### src/rtl/trav_pkg.sv
// trav_pkg: shared types and constants for the traversal decision unit.
`default_nettype none

package trav_pkg;

  // Child-visit order selected by the traversal math stage
  typedef enum logic [1:0] {
    ONLY_LOW   = 2'd0,
    ONLY_HIGH  = 2'd1,
    LO_THEN_HI = 2'd2,
    HI_THEN_LO = 2'd3
  } trav_case_e;

  // Bit positions inside the 4-bit short-stack op vector {push,pop,upd_rest,upd_max}
  localparam int SS_OP_PUSH     = 3;
  localparam int SS_OP_POP      = 2;
  localparam int SS_OP_UPD_REST = 1;
  localparam int SS_OP_UPD_MAX  = 0;

endpackage

`default_nettype wire

### src/rtl/trav_fifo.sv
// trav_fifo: synchronous FIFO with arbitrary (non power-of-2) depth and free-entry count.
`default_nettype none

module trav_fifo #(
  parameter int W     = 8,
  parameter int DEPTH = 15,
  parameter int CNT_W = $clog2(DEPTH + 1)
) (
  input  logic             clk,
  input  logic             rst,
  input  logic             wr_i,
  input  logic [W-1:0]     wdata_i,
  input  logic             rd_i,
  output logic [W-1:0]     rdata_o,
  output logic             empty_o,
  output logic             full_o,
  output logic [CNT_W-1:0] num_left_o
);

  localparam int PTR_W = (DEPTH > 1) ? $clog2(DEPTH) : 1;

  logic [W-1:0]     mem_q [DEPTH];
  logic [PTR_W-1:0] wptr_q, rptr_q;
  logic [CNT_W-1:0] cnt_q;

  assign rdata_o    = mem_q[rptr_q];
  assign empty_o    = (cnt_q == '0);
  assign full_o     = (cnt_q == CNT_W'(DEPTH));
  assign num_left_o = CNT_W'(DEPTH) - cnt_q;

  // Pointers and occupancy; pointers wrap explicitly since DEPTH need not be a power of 2
  always_ff @(posedge clk or posedge rst) begin
    if (rst) begin
      wptr_q <= '0;
      rptr_q <= '0;
      cnt_q  <= '0;
    end else begin
      if (wr_i)
        wptr_q <= (wptr_q == PTR_W'(DEPTH - 1)) ? '0 : wptr_q + PTR_W'(1);
      if (rd_i)
        rptr_q <= (rptr_q == PTR_W'(DEPTH - 1)) ? '0 : rptr_q + PTR_W'(1);
      if (wr_i && !rd_i)
        cnt_q <= cnt_q + CNT_W'(1);
      else if (rd_i && !wr_i)
        cnt_q <= cnt_q - CNT_W'(1);
    end
  end

  // Storage array; contents are don't-care until written, so no reset
  always_ff @(posedge clk) begin
    if (wr_i)
      mem_q[wptr_q] <= wdata_i;
  end

endmodule

`default_nettype wire

### src/rtl/trav_hold_reg.sv
// trav_hold_reg: single-entry output register; holds valid and data stable while stalled.
`default_nettype none

module trav_hold_reg #(
  parameter int W = 8
) (
  input  logic         clk,
  input  logic         rst,
  input  logic         load_i,
  input  logic [W-1:0] data_i,
  input  logic         stall_i,
  output logic         valid_o,
  output logic [W-1:0] data_o,
  output logic         free_o
);

  // The entry can take new data when empty or when its current content leaves this cycle
  assign free_o = ~valid_o | ~stall_i;

  // Load has priority; otherwise an unstalled entry retires
  always_ff @(posedge clk or posedge rst) begin
    if (rst) begin
      valid_o <= 1'b0;
      data_o  <= '0;
    end else if (load_i) begin
      valid_o <= 1'b1;
      data_o  <= data_i;
    end else if (!stall_i) begin
      valid_o <= 1'b0;
    end
  end

endmodule

`default_nettype wire

### src/rtl/trav_decide_unit.sv
// trav_decide_unit: decodes buffered traversal decisions into short-stack ops and
// next-node fetches. Optional statistics counters are enabled by TRAV_DECIDE_STATS_EN.
`default_nettype none

module trav_decide_unit
  import trav_pkg::*;
#(
  parameter int SS_DEPTH = 4,
  parameter int IN_DEPTH = 15,
  parameter int RAYID_W  = 9,
  parameter int NODE_W   = 16,
  parameter int SSP_W    = $clog2(SS_DEPTH),
  parameter int SSN_W    = $clog2(SS_DEPTH + 1),
  parameter int CNT_W    = $clog2(IN_DEPTH + 1)
) (
  input  logic               clk,
  input  logic               rst,
  input  logic               in_valid,
  output logic               in_stall,
  input  logic [RAYID_W-1:0] in_ray_id,
  input  logic               in_is_shadow,
  input  logic [SSP_W-1:0]   in_ss_wptr,
  input  logic [SSN_W-1:0]   in_ss_num,
  input  logic [NODE_W-1:0]  in_parent_id,
  input  logic [NODE_W-1:0]  in_right_id,
  input  logic               in_low_empty,
  input  logic               in_high_empty,
  input  logic               in_restnode,
  input  logic [1:0]         in_case,
  input  logic [31:0]        in_t_max,
  input  logic [31:0]        in_t_min,
  input  logic [31:0]        in_t_mid,
  output logic [CNT_W-1:0]   num_left,
  output logic               ss_valid,
  input  logic               ss_stall,
  output logic [RAYID_W-1:0] ss_ray_id,
  output logic [3:0]         ss_op,
  output logic [NODE_W-1:0]  ss_push_id,
  output logic [NODE_W-1:0]  ss_rest_id,
  output logic [31:0]        ss_t_max,
  output logic               tarb_valid,
  input  logic               tarb_stall,
  output logic [RAYID_W-1:0] tarb_ray_id,
  output logic               tarb_is_shadow,
  output logic [SSP_W-1:0]   tarb_ss_wptr,
  output logic [SSN_W-1:0]   tarb_ss_num,
  output logic [NODE_W-1:0]  tarb_node_id,
  output logic               tarb_restnode,
  output logic [31:0]        tarb_t_max,
  output logic [31:0]        tarb_t_min
`ifdef TRAV_DECIDE_STATS_EN
  ,
  input  logic               stat_clr,
  output logic [31:0]        stat_push,
  output logic [31:0]        stat_pop,
  output logic [31:0]        stat_tarb,
  output logic [31:0]        stat_ovf
`endif
);

  localparam int REC_W  = RAYID_W + 1 + SSP_W + SSN_W + 2 * NODE_W + 5 + 96;
  localparam int SS_W   = RAYID_W + 4 + 2 * NODE_W + 32;
  localparam int TARB_W = RAYID_W + 1 + SSP_W + SSN_W + NODE_W + 1 + 64;

  logic [REC_W-1:0]   rec_in, rec_head;
  logic               head_empty, fifo_full, deq, wr;
  logic [RAYID_W-1:0] h_ray_id;
  logic               h_shadow, h_l, h_h, h_rest;
  logic [SSP_W-1:0]   h_wptr;
  logic [SSN_W-1:0]   h_num;
  logic [NODE_W-1:0]  h_parent, h_right, h_low_id;
  logic [1:0]         h_case;
  logic [31:0]        h_tmax, h_tmin, h_tmid;

  assign rec_in = {in_ray_id, in_is_shadow, in_ss_wptr, in_ss_num, in_parent_id, in_right_id,
                   in_low_empty, in_high_empty, in_restnode, in_case, in_t_max, in_t_min, in_t_mid};
  assign {h_ray_id, h_shadow, h_wptr, h_num, h_parent, h_right,
          h_l, h_h, h_rest, h_case, h_tmax, h_tmin, h_tmid} = rec_head;

  // A full FIFO still accepts when the head leaves in the same cycle
  assign wr       = in_valid & (~fifo_full | deq);
  assign in_stall = fifo_full & ~deq;

  trav_fifo #(.W(REC_W), .DEPTH(IN_DEPTH), .CNT_W(CNT_W)) u_fifo (
    .clk(clk), .rst(rst), .wr_i(wr), .wdata_i(rec_in), .rd_i(deq),
    .rdata_o(rec_head), .empty_o(head_empty), .full_o(fifo_full), .num_left_o(num_left)
  );

  // ---- head decode ----
  logic c_lo, c_hi, c_lh, c_hl;
  logic op_push, op_pop, op_rest, op_max, ss_need, tarb_need, near_first;
  logic [SSP_W-1:0] wptr_d;
  logic [SSN_W-1:0] num_d;

  assign c_lo = (h_case == ONLY_LOW);
  assign c_hi = (h_case == ONLY_HIGH);
  assign c_lh = (h_case == LO_THEN_HI);
  assign c_hl = (h_case == HI_THEN_LO);
  assign h_low_id = h_parent + NODE_W'(1);

  assign op_pop  = (c_lo & h_l) | (c_hi & h_h) | (h_l & h_h);
  assign op_push = ~h_l & ~h_h & (c_lh | c_hl);
  assign op_rest = h_rest & op_push;
  assign op_max  = h_rest & ((c_lh & h_h) | (c_hl & h_l));

  assign ss_need   = op_push | op_pop | op_rest | op_max;
  assign tarb_need = ~op_pop;

  // The first-visited child of a two-child case takes the near half of the interval
  assign near_first = (c_lh & ~h_l) | (c_hl & ~h_h);

  // Pointer advances with natural wrap; occupancy saturates at the stack depth
  assign wptr_d = op_push ? h_wptr + SSP_W'(1) : h_wptr;
  assign num_d  = (op_push && h_num != SSN_W'(SS_DEPTH)) ? h_num + SSN_W'(1) : h_num;

  logic [SS_W-1:0]   ss_din, ss_dout;
  logic [TARB_W-1:0] tarb_din, tarb_dout;
  logic [3:0]        op_vec;
  logic [NODE_W-1:0] next_node;
  logic [31:0]       next_tmax, next_tmin;
  logic              ss_free, tarb_free;

  always_comb begin
    op_vec                 = '0;
    op_vec[SS_OP_PUSH]     = op_push;
    op_vec[SS_OP_POP]      = op_pop;
    op_vec[SS_OP_UPD_REST] = op_rest;
    op_vec[SS_OP_UPD_MAX]  = op_max;
  end

  assign next_node = (c_lo | (c_lh & ~h_l) | (c_hl & h_h)) ? h_low_id : h_right;
  assign next_tmin = (c_lo | c_hi | near_first) ? h_tmin : h_tmid;
  assign next_tmax = (c_lo | c_hi) ? h_tmax : (near_first ? h_tmid : h_tmax);

  assign ss_din   = {h_ray_id, op_vec, (c_lh ? h_right : h_low_id), h_parent, h_tmax};
  assign tarb_din = {h_ray_id, h_shadow, wptr_d, num_d, next_node,
                     h_rest & ~op_push, next_tmax, next_tmin};

  // All-or-nothing issue: the head leaves only when every port it needs is free
  assign deq = ~head_empty & (~ss_need | ss_free) & (~tarb_need | tarb_free);

  trav_hold_reg #(.W(SS_W)) u_ss_hold (
    .clk(clk), .rst(rst), .load_i(deq & ss_need), .data_i(ss_din), .stall_i(ss_stall),
    .valid_o(ss_valid), .data_o(ss_dout), .free_o(ss_free)
  );

  trav_hold_reg #(.W(TARB_W)) u_tarb_hold (
    .clk(clk), .rst(rst), .load_i(deq & tarb_need), .data_i(tarb_din), .stall_i(tarb_stall),
    .valid_o(tarb_valid), .data_o(tarb_dout), .free_o(tarb_free)
  );

  assign {ss_ray_id, ss_op, ss_push_id, ss_rest_id, ss_t_max} = ss_dout;
  assign {tarb_ray_id, tarb_is_shadow, tarb_ss_wptr, tarb_ss_num, tarb_node_id,
          tarb_restnode, tarb_t_max, tarb_t_min} = tarb_dout;

`ifdef TRAV_DECIDE_STATS_EN
  logic [31:0] push_q, pop_q, tarb_q, ovf_q;

  assign stat_push = push_q;
  assign stat_pop  = pop_q;
  assign stat_tarb = tarb_q;
  assign stat_ovf  = ovf_q;

  // Saturating event counters updated on each dequeue
  always_ff @(posedge clk or posedge rst) begin
    if (rst) begin
      push_q <= '0; pop_q <= '0; tarb_q <= '0; ovf_q <= '0;
    end else if (stat_clr) begin
      push_q <= '0; pop_q <= '0; tarb_q <= '0; ovf_q <= '0;
    end else if (deq) begin
      if (op_push && push_q != '1)   push_q <= push_q + 32'd1;
      if (op_pop && pop_q != '1)     pop_q  <= pop_q + 32'd1;
      if (tarb_need && tarb_q != '1) tarb_q <= tarb_q + 32'd1;
      if (op_push && h_num == SSN_W'(SS_DEPTH) && ovf_q != '1) ovf_q <= ovf_q + 32'd1;
    end
  end
`endif

`ifndef SYNTHESIS
  a_no_drop: assert property (@(posedge clk) disable iff (rst) !(in_valid && in_stall))
    else $error("trav_decide_unit: record dropped while FIFO full");
  a_no_both_empty: assert property (@(posedge clk) disable iff (rst) !(!head_empty && h_l && h_h))
    else $error("trav_decide_unit: both children empty at FIFO head");
`endif

endmodule

`default_nettype wire
### config.mk
export PLATFORM = ihp-sg13g2
export DESIGN_NAME = trav_decide_unit
export DESIGN_NICKNAME = d
export VERILOG_FILES = /design/src/rtl/trav_pkg.sv /design/src/rtl/trav_fifo.sv /design/src/rtl/trav_hold_reg.sv /design/src/rtl/trav_decide_unit.sv
export SDC_FILE = /design/constraint.sdc
export NUM_CORES = 2
export LEC_CHECK = 0
export ABC_AREA = 0
export BUFFER_PORTS_ARGS = -buffer_cell sg13g2_buf_2
export CAP_MARGIN = 20
export CORE_AREA = 18 18 667 735
export DETAILED_ROUTE_END_ITERATION = 8
export DIE_AREA = 0 0 685 753
export GPL_ROUTABILITY_DRIVEN = 0
export HOLD_SLACK_MARGIN = 0.05
export PLACE_DENSITY = 0.63
export SLEW_MARGIN = 5
export SYNTH_ARGS = -nofsm -noshare
export SYNTH_HDL_FRONTEND = slang
export SYNTH_HIERARCHICAL = 1
export SYNTH_SLANG_ARGS = --single-unit
### constraint.sdc
create_clock -name clk -period 4.04 [get_ports clk]
set_input_delay 1.01 -clock clk [delete_from_list [all_inputs] [get_ports clk]]
set_output_delay 1.01 -clock clk [all_outputs]
set_load 0.02 [all_outputs]
### ihp-sg13g2_excerpts/config.mk
# Some lines of ihp-sg13g2/config.mk
# A value set with ?= is a default, which the design's own settings replace.
export DONT_USE_CELLS += \
sg13g2_lgcp_1 \
sg13g2_sighold \
sg13g2_slgcp_1 \
sg13g2_dfrbp_2
export IO_PLACER_V ?= Metal2
export IO_PLACER_H ?= Metal3
export MIN_ROUTING_LAYER    ?= Metal2
export MAX_ROUTING_LAYER    ?= Metal5
### ihp-sg13g2_excerpts/tech.lef
# Some lines of ihp-sg13g2/lef/sg13g2_tech.lef
LAYER Metal2
  TYPE ROUTING ;
  DIRECTION VERTICAL ;
  PITCH 0.48 ;
  WIDTH 0.20 ;
END Metal2
LAYER Metal3
  TYPE ROUTING ;
  DIRECTION HORIZONTAL ;
  PITCH 0.42 ;
  WIDTH 0.20 ;
END Metal3
LAYER Metal4
  TYPE ROUTING ;
  DIRECTION VERTICAL ;
  PITCH 0.48 ;
  WIDTH 0.20 ;
END Metal4
LAYER Metal5
  TYPE ROUTING ;
  DIRECTION HORIZONTAL ;
  PITCH 0.42 ;
  WIDTH 0.20 ;
END Metal5
# Some lines of ihp-sg13g2/lef/sg13g2_stdcell.lef
SITE CoreSite
  CLASS CORE ;
  SIZE 0.48 BY 3.78 ;
END CoreSite
### ihp-sg13g2_excerpts/setRC.tcl
# Some lines of ihp-sg13g2/setRC.tcl
# kohm/um and pF/um, for estimates until the routed wires are extracted.
set_layer_rc -layer Metal2 -resistance 2.53519E-03 -capacitance 1.69121E-04
set_layer_rc -layer Metal3 -resistance 1.54329E-03 -capacitance 1.82832E-04
set_layer_rc -layer Metal4 -resistance 6.31424E-04 -capacitance 1.66454E-04
set_layer_rc -layer Metal5 -resistance 6.84051E-04 -capacitance 8.57431E-05
set_wire_rc -signal -resistance 2.07259E-03 -capacitance 1.73072E-04
set_wire_rc -clock -resistance 2.48603E-03 -capacitance 1.44812E-04
### ihp-sg13g2_excerpts/cells.lib
/* An excerpt, not the whole library; the values are those that the flow read. Cells: for some kinds
   of gate, the type with the most total area after synthesis. It also covers part of the worst
   setup path after synthesis. Some of that path's arcs have their delay table, with only the index
   points near the path's slews and loads. Where several tables fit an arc's edges, the slowest sets
   its delay; tables that set no delay on this path are left out. The other tables are samples, cut
   to their first index points. Other cells, attributes and tables are omitted. */
/* ihp-sg13g2/lib/sg13g2_stdcell_typ_1p20V_25C.lib */
library (sg13g2_stdcell_typ_1p20V_25C) {
  delay_model : table_lookup;
  capacitive_load_unit (1,pf);
  leakage_power_unit : "1pW";
  time_unit : "1ns";
  voltage_unit : "1V";
  input_threshold_pct_fall : 50;
  input_threshold_pct_rise : 50;
  nom_temperature : 25;
  nom_voltage : 1.2;
  output_threshold_pct_fall : 50;
  output_threshold_pct_rise : 50;
  slew_lower_threshold_pct_fall : 20;
  slew_lower_threshold_pct_rise : 20;
  slew_upper_threshold_pct_fall : 80;
  slew_upper_threshold_pct_rise : 80;
  operating_conditions (sg13g2_stdcell_typ_1p20V_25C) {
    process : 1;
    temperature : 25;
    voltage : 1.2;
  }
  power_lut_template (POWER_7x7ds1) {
    variable_1 : input_transition_time;
    variable_2 : total_output_net_capacitance;
  }
  lu_table_template (TIMING_DELAY_7x7ds1) {
    variable_1 : input_net_transition;
    variable_2 : total_output_net_capacitance;
  }
  power_lut_template (passive_POWER_7x1ds1) {
    variable_1 : input_transition_time;
  }
  cell (sg13g2_a21oi_1) {
    area : 9.072;
    cell_leakage_power : 114.477;
    pin (Y) {
      direction : "output";
      function : "!((A1*A2)+B1)";
      max_capacitance : 0.3;
    }
    pin (A1) {
      direction : "input";
      capacitance : 0.00301392;
      rise_capacitance : 0.00298592;
      fall_capacitance : 0.00304192;
    }
    pin (A2) {
      direction : "input";
      capacitance : 0.00304949;
      rise_capacitance : 0.00309582;
      fall_capacitance : 0.00300316;
    }
    pin (B1) {
      direction : "input";
      capacitance : 0.00287829;
      rise_capacitance : 0.0029488;
      fall_capacitance : 0.00280779;
    }
  }
  cell (sg13g2_a221oi_1) {
    area : 14.5152;
    pin (Y) {
      direction : "output";
      function : "!((A1*A2)+(B1*B2)+C1)";
      max_capacitance : 0.3;
      timing () {
        related_pin : "A1";
        timing_sense : negative_unate;
        timing_type : combinational;
        when : "(A2 * B1 * !B2 * !C1)";
        cell_rise (TIMING_DELAY_7x7ds1) {
          index_1 ("0.0186, 0.0966");
          index_2 ("0.001, 0.0234");
          values ( \
            "0.10679, 0.30735", \
            "0.135137, 0.3378" \
          );
        }
      }
    }
    pin (A1) {
      direction : "input";
      capacitance : 0.00296655;
      rise_capacitance : 0.00294125;
      fall_capacitance : 0.00299185;
    }
    pin (A2) {
      direction : "input";
      capacitance : 0.00300247;
      rise_capacitance : 0.00305076;
      fall_capacitance : 0.00295419;
    }
    pin (B1) {
      direction : "input";
      capacitance : 0.00292453;
      rise_capacitance : 0.00291621;
      fall_capacitance : 0.00293285;
    }
    pin (B2) {
      direction : "input";
      capacitance : 0.00302059;
      rise_capacitance : 0.00308525;
      fall_capacitance : 0.00295594;
    }
    pin (C1) {
      direction : "input";
      capacitance : 0.0028559;
      rise_capacitance : 0.00293337;
      fall_capacitance : 0.00277843;
    }
  }
  cell (sg13g2_buf_2) {
    area : 9.072;
    pin (X) {
      direction : "output";
      function : "A";
      max_capacitance : 0.6;
      timing () {
        related_pin : "A";
        timing_sense : positive_unate;
        timing_type : combinational;
        cell_fall (TIMING_DELAY_7x7ds1) {
          index_1 ("0.0186, 0.0966");
          index_2 ("0.001, 0.0468");
          values ( \
            "0.0610477, 0.122568", \
            "0.0973287, 0.160149" \
          );
        }
      }
    }
    pin (A) {
      direction : "input";
      capacitance : 0.00261926;
      rise_capacitance : 0.002663;
      fall_capacitance : 0.00257552;
    }
  }
  cell (sg13g2_buf_8) {
    area : 23.5872;
    cell_leakage_power : 692.69;
    pin (X) {
      direction : "output";
      function : "A";
      max_capacitance : 2.4;
    }
    pin (A) {
      direction : "input";
      capacitance : 0.00856578;
      rise_capacitance : 0.00870885;
      fall_capacitance : 0.00842272;
    }
  }
  cell (sg13g2_dfrbpq_1) {
    area : 48.9888;
    cell_leakage_power : 510.516;
    pin (Q) {
      direction : "output";
      function : "IQ";
      max_capacitance : 0.3;
    }
    pin (CLK) {
      direction : "input";
      capacitance : 0.00276968;
      rise_capacitance : 0.00296935;
      fall_capacitance : 0.00253673;
      internal_power () {
        rise_power (passive_POWER_7x1ds1) {
          index_1 ("0.0186, 0.0966");
          values ( \
            "0.0110468, 0.0106605" \
          );
        }
      }
    }
    pin (D) {
      direction : "input";
      capacitance : 0.00141962;
      rise_capacitance : 0.00140953;
      fall_capacitance : 0.00142972;
    }
    pin (RESET_B) {
      direction : "input";
      capacitance : 0.00508666;
      rise_capacitance : 0.00509659;
      fall_capacitance : 0.00507838;
    }
    ff (IQ,IQN) {
      clear : "RESET_B'";
      clocked_on : "CLK";
      next_state : "D";
    }
  }
  cell (sg13g2_mux2_1) {
    area : 18.144;
    cell_leakage_power : 246.339;
    pin (X) {
      direction : "output";
      function : "(!S*A0)+(S*A1)";
      max_capacitance : 0.3;
      internal_power () {
        related_pin : "S";
        rise_power (POWER_7x7ds1) {
          index_1 ("0.0186, 0.0966");
          index_2 ("0.001, 0.0234, 0.039");
          values ( \
            "0.00907677, 0.00945737, 0.00948487", \
            "0.00898543, 0.00934673, 0.00940513" \
          );
        }
      }
    }
    pin (A0) {
      direction : "input";
      capacitance : 0.00278055;
      rise_capacitance : 0.00282301;
      fall_capacitance : 0.00273808;
    }
    pin (A1) {
      direction : "input";
      capacitance : 0.00288461;
      rise_capacitance : 0.0029269;
      fall_capacitance : 0.00284232;
    }
    pin (S) {
      direction : "input";
      capacitance : 0.00505031;
      rise_capacitance : 0.00509659;
      fall_capacitance : 0.00500403;
    }
  }
  cell (sg13g2_nand3_1) {
    area : 9.072;
    pin (Y) {
      direction : "output";
      function : "!(A*B*C)";
      max_capacitance : 0.3;
      timing () {
        related_pin : "B";
        timing_sense : negative_unate;
        timing_type : combinational;
        cell_fall (TIMING_DELAY_7x7ds1) {
          index_1 ("0.0186, 0.0966");
          index_2 ("0.001, 0.0234");
          values ( \
            "0.0533148, 0.188643", \
            "0.0793009, 0.223065" \
          );
        }
      }
    }
    pin (A) {
      direction : "input";
      capacitance : 0.00287977;
      rise_capacitance : 0.00291574;
      fall_capacitance : 0.0028438;
    }
    pin (B) {
      direction : "input";
      capacitance : 0.00300949;
      rise_capacitance : 0.00311491;
      fall_capacitance : 0.00290407;
    }
    pin (C) {
      direction : "input";
      capacitance : 0.00297917;
      rise_capacitance : 0.00310025;
      fall_capacitance : 0.00285809;
    }
  }
  cell (sg13g2_o21ai_1) {
    area : 9.072;
    cell_leakage_power : 126.64;
    pin (Y) {
      direction : "output";
      function : "!((A1+A2)*B1)";
      max_capacitance : 0.3;
      timing () {
        related_pin : "A2";
        timing_sense : negative_unate;
        timing_type : combinational;
        cell_rise (TIMING_DELAY_7x7ds1) {
          index_1 ("0.0186, 0.0966");
          index_2 ("0.0234, 0.039");
          values ( \
            "0.216364, 0.323736", \
            "0.251992, 0.359716" \
          );
        }
      }
    }
    pin (A1) {
      direction : "input";
      capacitance : 0.00337155;
      rise_capacitance : 0.00346418;
      fall_capacitance : 0.00327892;
    }
    pin (A2) {
      direction : "input";
      capacitance : 0.0033406;
      rise_capacitance : 0.00352754;
      fall_capacitance : 0.00315366;
    }
    pin (B1) {
      direction : "input";
      capacitance : 0.00320963;
      rise_capacitance : 0.00329962;
      fall_capacitance : 0.00311964;
    }
  }
}
Use of the excerpt's cells after synthesis

Instances and area:

| cell             | count | area (um^2) |
|---|---|---|
| dfrbpq_1         | 2407  | 117916.0 |
| mux2_1           | 2458  | 44598.0 |
| buf_8            | 262   | 6179.8 |
| o21ai_1          | 540   | 4898.9 |
| a21oi_1          | 346   | 3138.9 |
| a221oi_1         | 129   | 1872.5 |
| buf_2            | 90    | 816.5 |
| nand3_1          | 11    | 99.8 |
| other types (31) | 1778  | 27880.4 |
| total            | 8021  | 207400.8 |

Cell delays on the worst setup path before layout

OpenSTA, ideal clock, no wires.

Path type: reg2reg
Clock arrival at the launching flip-flop: 0.0000 ns

Arc by arc:

| cell     | arc      | edges        | slew at the input (ns) | fanout | load (pF) | arc delay (ns) | arrival at the output (ns) |
|---|---|---|---|---|---|---|---|
| dfrbpq_1 | CLK -> Q | rise -> fall | 0.0000                 | 1      | 0.0084    | 0.1635         | 0.1635 |
| buf_8    | A -> X   | fall -> fall | 0.0358                 | 5      | 0.0221    | 0.0787         | 0.2422 |
| inv_4    | A -> Y   | fall -> rise | 0.0244                 | 1      | 0.0087    | 0.0236         | 0.2658 |
| buf_8    | A -> X   | rise -> rise | 0.0177                 | 5      | 0.0157    | 0.0612         | 0.3270 |
| nor2_2   | B -> Y   | rise -> fall | 0.0214                 | 1      | 0.0084    | 0.0299         | 0.3568 |
| buf_8    | A -> X   | fall -> fall | 0.0270                 | 4      | 0.0406    | 0.0810         | 0.4379 |
| buf_16   | A -> X   | fall -> fall | 0.0309                 | 7      | 0.0590    | 0.0793         | 0.5172 |
| buf_8    | A -> X   | fall -> fall | 0.0273                 | 10     | 0.0299    | 0.0774         | 0.5946 |
| a221oi_1 | A1 -> Y  | fall -> rise | 0.0270                 | 2      | 0.0060    | 0.1549         | 0.7495 |
| a21oi_1  | B1 -> Y  | rise -> fall | 0.1444                 | 1      | 0.0032    | 0.0599         | 0.8094 |
| o21ai_1  | A2 -> Y  | fall -> rise | 0.0583                 | 8      | 0.0262    | 0.2539         | 1.0633 |
| nand2b_1 | A_N -> Y | rise -> rise | 0.2896                 | 2      | 0.0060    | 0.1436         | 1.2069 |
| a21oi_1  | A2 -> Y  | rise -> fall | 0.0689                 | 3      | 0.0083    | 0.0951         | 1.3020 |
| or3_1    | A -> X   | fall -> fall | 0.0722                 | 3      | 0.0085    | 0.1766         | 1.4785 |
| a221oi_1 | B1 -> Y  | fall -> rise | 0.0512                 | 1      | 0.0087    | 0.1761         | 1.6547 |
| buf_8    | A -> X   | rise -> rise | 0.1771                 | 4      | 0.0292    | 0.1305         | 1.7851 |
| buf_16   | A -> X   | rise -> rise | 0.0352                 | 10     | 0.0330    | 0.0704         | 1.8555 |
| nand3_1  | B -> Y   | rise -> fall | 0.0230                 | 1      | 0.0026    | 0.0643         | 1.9198 |
| buf_2    | A -> X   | fall -> fall | 0.0490                 | 3      | 0.0136    | 0.0923         | 2.0121 |
| nor3_2   | C -> Y   | fall -> rise | 0.0349                 | 1      | 0.0087    | 0.0862         | 2.0983 |
| buf_8    | A -> X   | rise -> rise | 0.0924                 | 7      | 0.0782    | 0.1223         | 2.2206 |
| buf_16   | A -> X   | rise -> rise | 0.0541                 | 7      | 0.1214    | 0.0971         | 2.3178 |
| buf_16   | A -> X   | rise -> rise | 0.0450                 | 10     | 0.0510    | 0.0787         | 2.3964 |
| mux2_1   | S -> X   | rise -> fall | 0.0277                 | 1      | 0.0014    | 0.1438         | 2.5402 |

Arrival: 2.5402 ns
Required time: 3.9177 ns
Setup slack: 1.3775 ns

==> results.sh <==
export IMPL_rsz0062_at_grt="false"
export IMPL_grt_max_degree=17
export IMPL_core_area_um2=463000
export IMPL_drive_above_1_share_pct=8.68
export IMPL_skew_ps=20.7
export IMPL_syn_avg_cell_area_um2=25.9
export IMPL_port_buffers=332
export IMPL_fin_crit_sh_pct=93.0
export IMPL_end_kind="flop"
export IMPL_overflow=0
export IMPL_min_path_type="flop to flop"
export IMPL_crit_path_max_incr_delay_ps=370
export IMPL_cts_root_buffer_cell="buf_16"
export IMPL_cp_slowest_cell="a221oi_1"
export IMPL_dp_hpwl_um=326000
export IMPL_critPathTopFamily="buffers and inverters"
export IMPL_syn_inst=8021
export IMPL_clock_path_buffers=4
export IMPL_synth_comb_area_leader="multiplexers"
export IMPL_status="complete, but fails checks"
export IMPL_path_max_fanout=8
export IMPL_area_delta_synth_final_pct=15.6
export IMPL_fin_setup_tns_ps=0
export IMPL_antenna_found_initial=16
export IMPL_tightest_slew_ps=905
export IMPL_netlist_area_um2=207000
export IMPL_synth_mux_area_fraction_pct=27.6
export IMPL_finalHoldViolCount=0
export IMPL_ant_nets=0
export IMPL_die_h_um=753
export IMPL_crit_chain="buf_1, buf_1, mux4_1, mux2_1, nor2_1, a21oi_1, nor2b_1, a221oi_1, or3_1, a221oi_1, buf_1, nand2_2, nor3_1, buf_4, buf_1, buf_2, mux2_1"
export IMPL_dp_slack_ps=280
export IMPL_final_area_um2=240000
export IMPL_crit_required_ps=4390
export IMPL_cap_violations=0
export IMPL_multi_input_area_um2=75200
export IMPL_clock_sinks=2407
export IMPL_max_freq_ghz=0.266
export IMPL_synth_seq_cells=2407
export IMPL_grt_pass1_vias=74951
export IMPL_dpl_cell_area_um2=221000
export IMPL_ctsHtreeMaxLevel=6
export IMPL_yosys_area_share_simple_pct=3.00
export IMPL_fill_cells=23921
export IMPL_cellLeakagePower_nw=15700
export IMPL_timing_hold_ws_ps=285
export IMPL_grt_total_usage_pct=10.4
export IMPL_critPathBufInv=6
export IMPL_nNetsFinal=11347
export IMPL_dp_cells=10809
export IMPL_cts_tree="built"
export IMPL_insertion_delay_ps=470
export IMPL_crit_type="flop to flop"
export IMPL_drc=0
export IMPL_yosysWarnings=6
export IMPL_final_util_pct=51.7
export IMPL_cp_common_cell="buf_1"
export IMPL_fp_dieW_um=685
export IMPL_first_pass_iters=5
export IMPL_initial_utilization_pct=44.8
export IMPL_vias=68801
export IMPL_dominantRegCellSynth="dfrbpq_1"
export IMPL_route_metal4_wl_um=7870
export IMPL_cts_buffers=382
export IMPL_p_per_area_nw_per_um2=448
export IMPL_regArea_um2=118000
export IMPL_finalSetupViolCount=0
export IMPL_setup_slack_ps=282
export IMPL_grt_pass1_wl_um=620000
export IMPL_path_clk_slew_ps=20
export IMPL_routed_wl_um=428000
export IMPL_metal2Wirelength_um=218000
export IMPL_violations="max-fanout violations"
export IMPL_cp_arrival_ps=4110
export IMPL_die_area_um2=516000
export IMPL_ioPinCount=333
export IMPL_total_power_mw=107
export IMPL_fin_crit_ps=3760
export IMPL_ys_types=39
export IMPL_rows=189
export IMPL_yosysSeqAreaShare_pct=56.9
export IMPL_drv_fanout=1
export IMPL_n_tap_cell=0
export IMPL_synth_xor_area_share_pct=0.168
export IMPL_wl_per_cell_um=38.2
export IMPL_vias_per_cell=6.13
export IMPL_drt_iter0_drc=3104
export IMPL_vdd_ir_drop_worst_mv=9.89
export IMPL_max_slew_margin_pct=63.9
export IMPL_drv_slew=0
export IMPL_startpoint_type="flop"
export IMPL_stdcell_count=11215
export IMPL_wl_metal3_um=202000
export IMPL_synth_compound_area_share_pct=5.50
[worst paths after layout]
kind                                        from                     end  slack [ps]  cells after the start
worst max-delay path            u_fifo/rptr_q[0]    u_fifo/mem_q[14][76]         280                     17
max in group asynchronous                    rst  u_tarb_hold/data_o[92]        2070                      5
worst max register to register  u_fifo/rptr_q[0]    u_fifo/mem_q[14][76]         280                     17
worst min register to register   u_fifo/cnt_q[3]         u_fifo/cnt_q[3]         280                      1
min in group asynchronous                    rst        u_fifo/wptr_q[1]        1010                      2
worst min-delay path             u_fifo/cnt_q[3]         u_fifo/cnt_q[3]         280                      1
[cells in the final DEF, fill, tap and decap left out, types with 17 or more instances in the layout]
cell type	netlist	final
nand2_1	165	165
nand2b_1	262	262
xnor2_1	18	18
a221oi_1	129	129
and2_1	22	22
nor2b_1	152	152
o21ai_1	540	540
a22oi_1	134	134
buf_4	148	29
buf_1	353	947
nor2_1	59	59
inv_1	17	18
buf_2	90	479
a21oi_1	346	345
buf_16	54	401
mux2_2	17	17
mux2_1	2458	2458
tiehi	1	2220
buf_8	262	22
dfrbpq_1	2407	2407
mux4_1	322	322
[cell families (layout without fill, tap and decap cells)]
logic type      after synthesis  in the layout
xor+xnor                     24             24
buf+inv                     927           1899
flops                      2407           2407
other cells                   1           2223
simple gates                712            712
mux                        2797           2797
compound gates             1153           1153
[cells in the mapped netlist, types with 5 or more instances]
cell type,instances,area [µm²]
a21oi_1,346,3140
a221oi_1,129,1870
a22oi_1,134,1450
and2_1,22,200
buf_1,353,2560
buf_16,54,2450
buf_2,90,816
buf_4,148,2150
buf_8,262,6180
dfrbpq_1,2407,118000
inv_1,17,92.5
mux2_1,2458,44600
mux2_2,17,339
mux4_1,322,12300
nand2_1,165,1200
nand2b_1,262,2380
nand3_1,11,99.8
nand4_1,5,54.4
nor2_1,59,428
nor2b_1,152,1380
nor3_1,8,72.6
nor3_2,5,81.6
nor4_2,7,152
o21ai_1,540,4900
xnor2_1,18,261
xor2_1,6,87.1
[area by class of cell]
type	count	share of cell area, %
antenna	3	0.00681
clock buffer	401	7.59
clock inverter	1	0.00227
inverter	20	0.0507
multi-input combinational	4686	31.4
sequential	2407	49.2
tie	2220	6.72
timing repair buffer	1477	5.07
[registers in the layout, indices dropped and copies added (netlist names)]
name and flops:
u_fifo/mem_q 2220, u_tarb_hold/data_o 96, u_ss_hold/data_o 77, u_fifo/cnt_q 4, u_fifo/rptr_q 4, u_fifo/wptr_q 4, u_ss_hold/valid_o 1, u_tarb_hold/valid_o 1
[where the power goes]
part	internal, mW	total [mW]	switching, mW
logic	17.4	33.5	16.1
registers	48.1	52.0	3.90
clock network	14.4	21.8	7.39
[metal layers]
| layer | vias up | global-route usage [%] | part of all wire [%] |
|---|---|---|---|
| Metal5 | - | 0 | 0.074 |
| Metal4 | 22 | 0.261 | 1.8 |
| Metal3 | 988 | 17.9 | 47 |
| Metal2 | 32339 | 23.8 | 51 |
| Metal1 | 35452 | - | - |
[repair_timing]
action	4_1_cts	5_1_grt
hold buffers	0	0
endpoints found under the setup margin	0	7
resized for setup	0	1
setup buffers	0	1
[worst register-to-register path: cells and delay by family, from the launching register on]
family,cells,stage delay (ps)
flops,1,260
compound gates,3,620
mux,3,610
simple gates,5,720
buf+inv,6,1420
(Power assumes the default switching activity.)
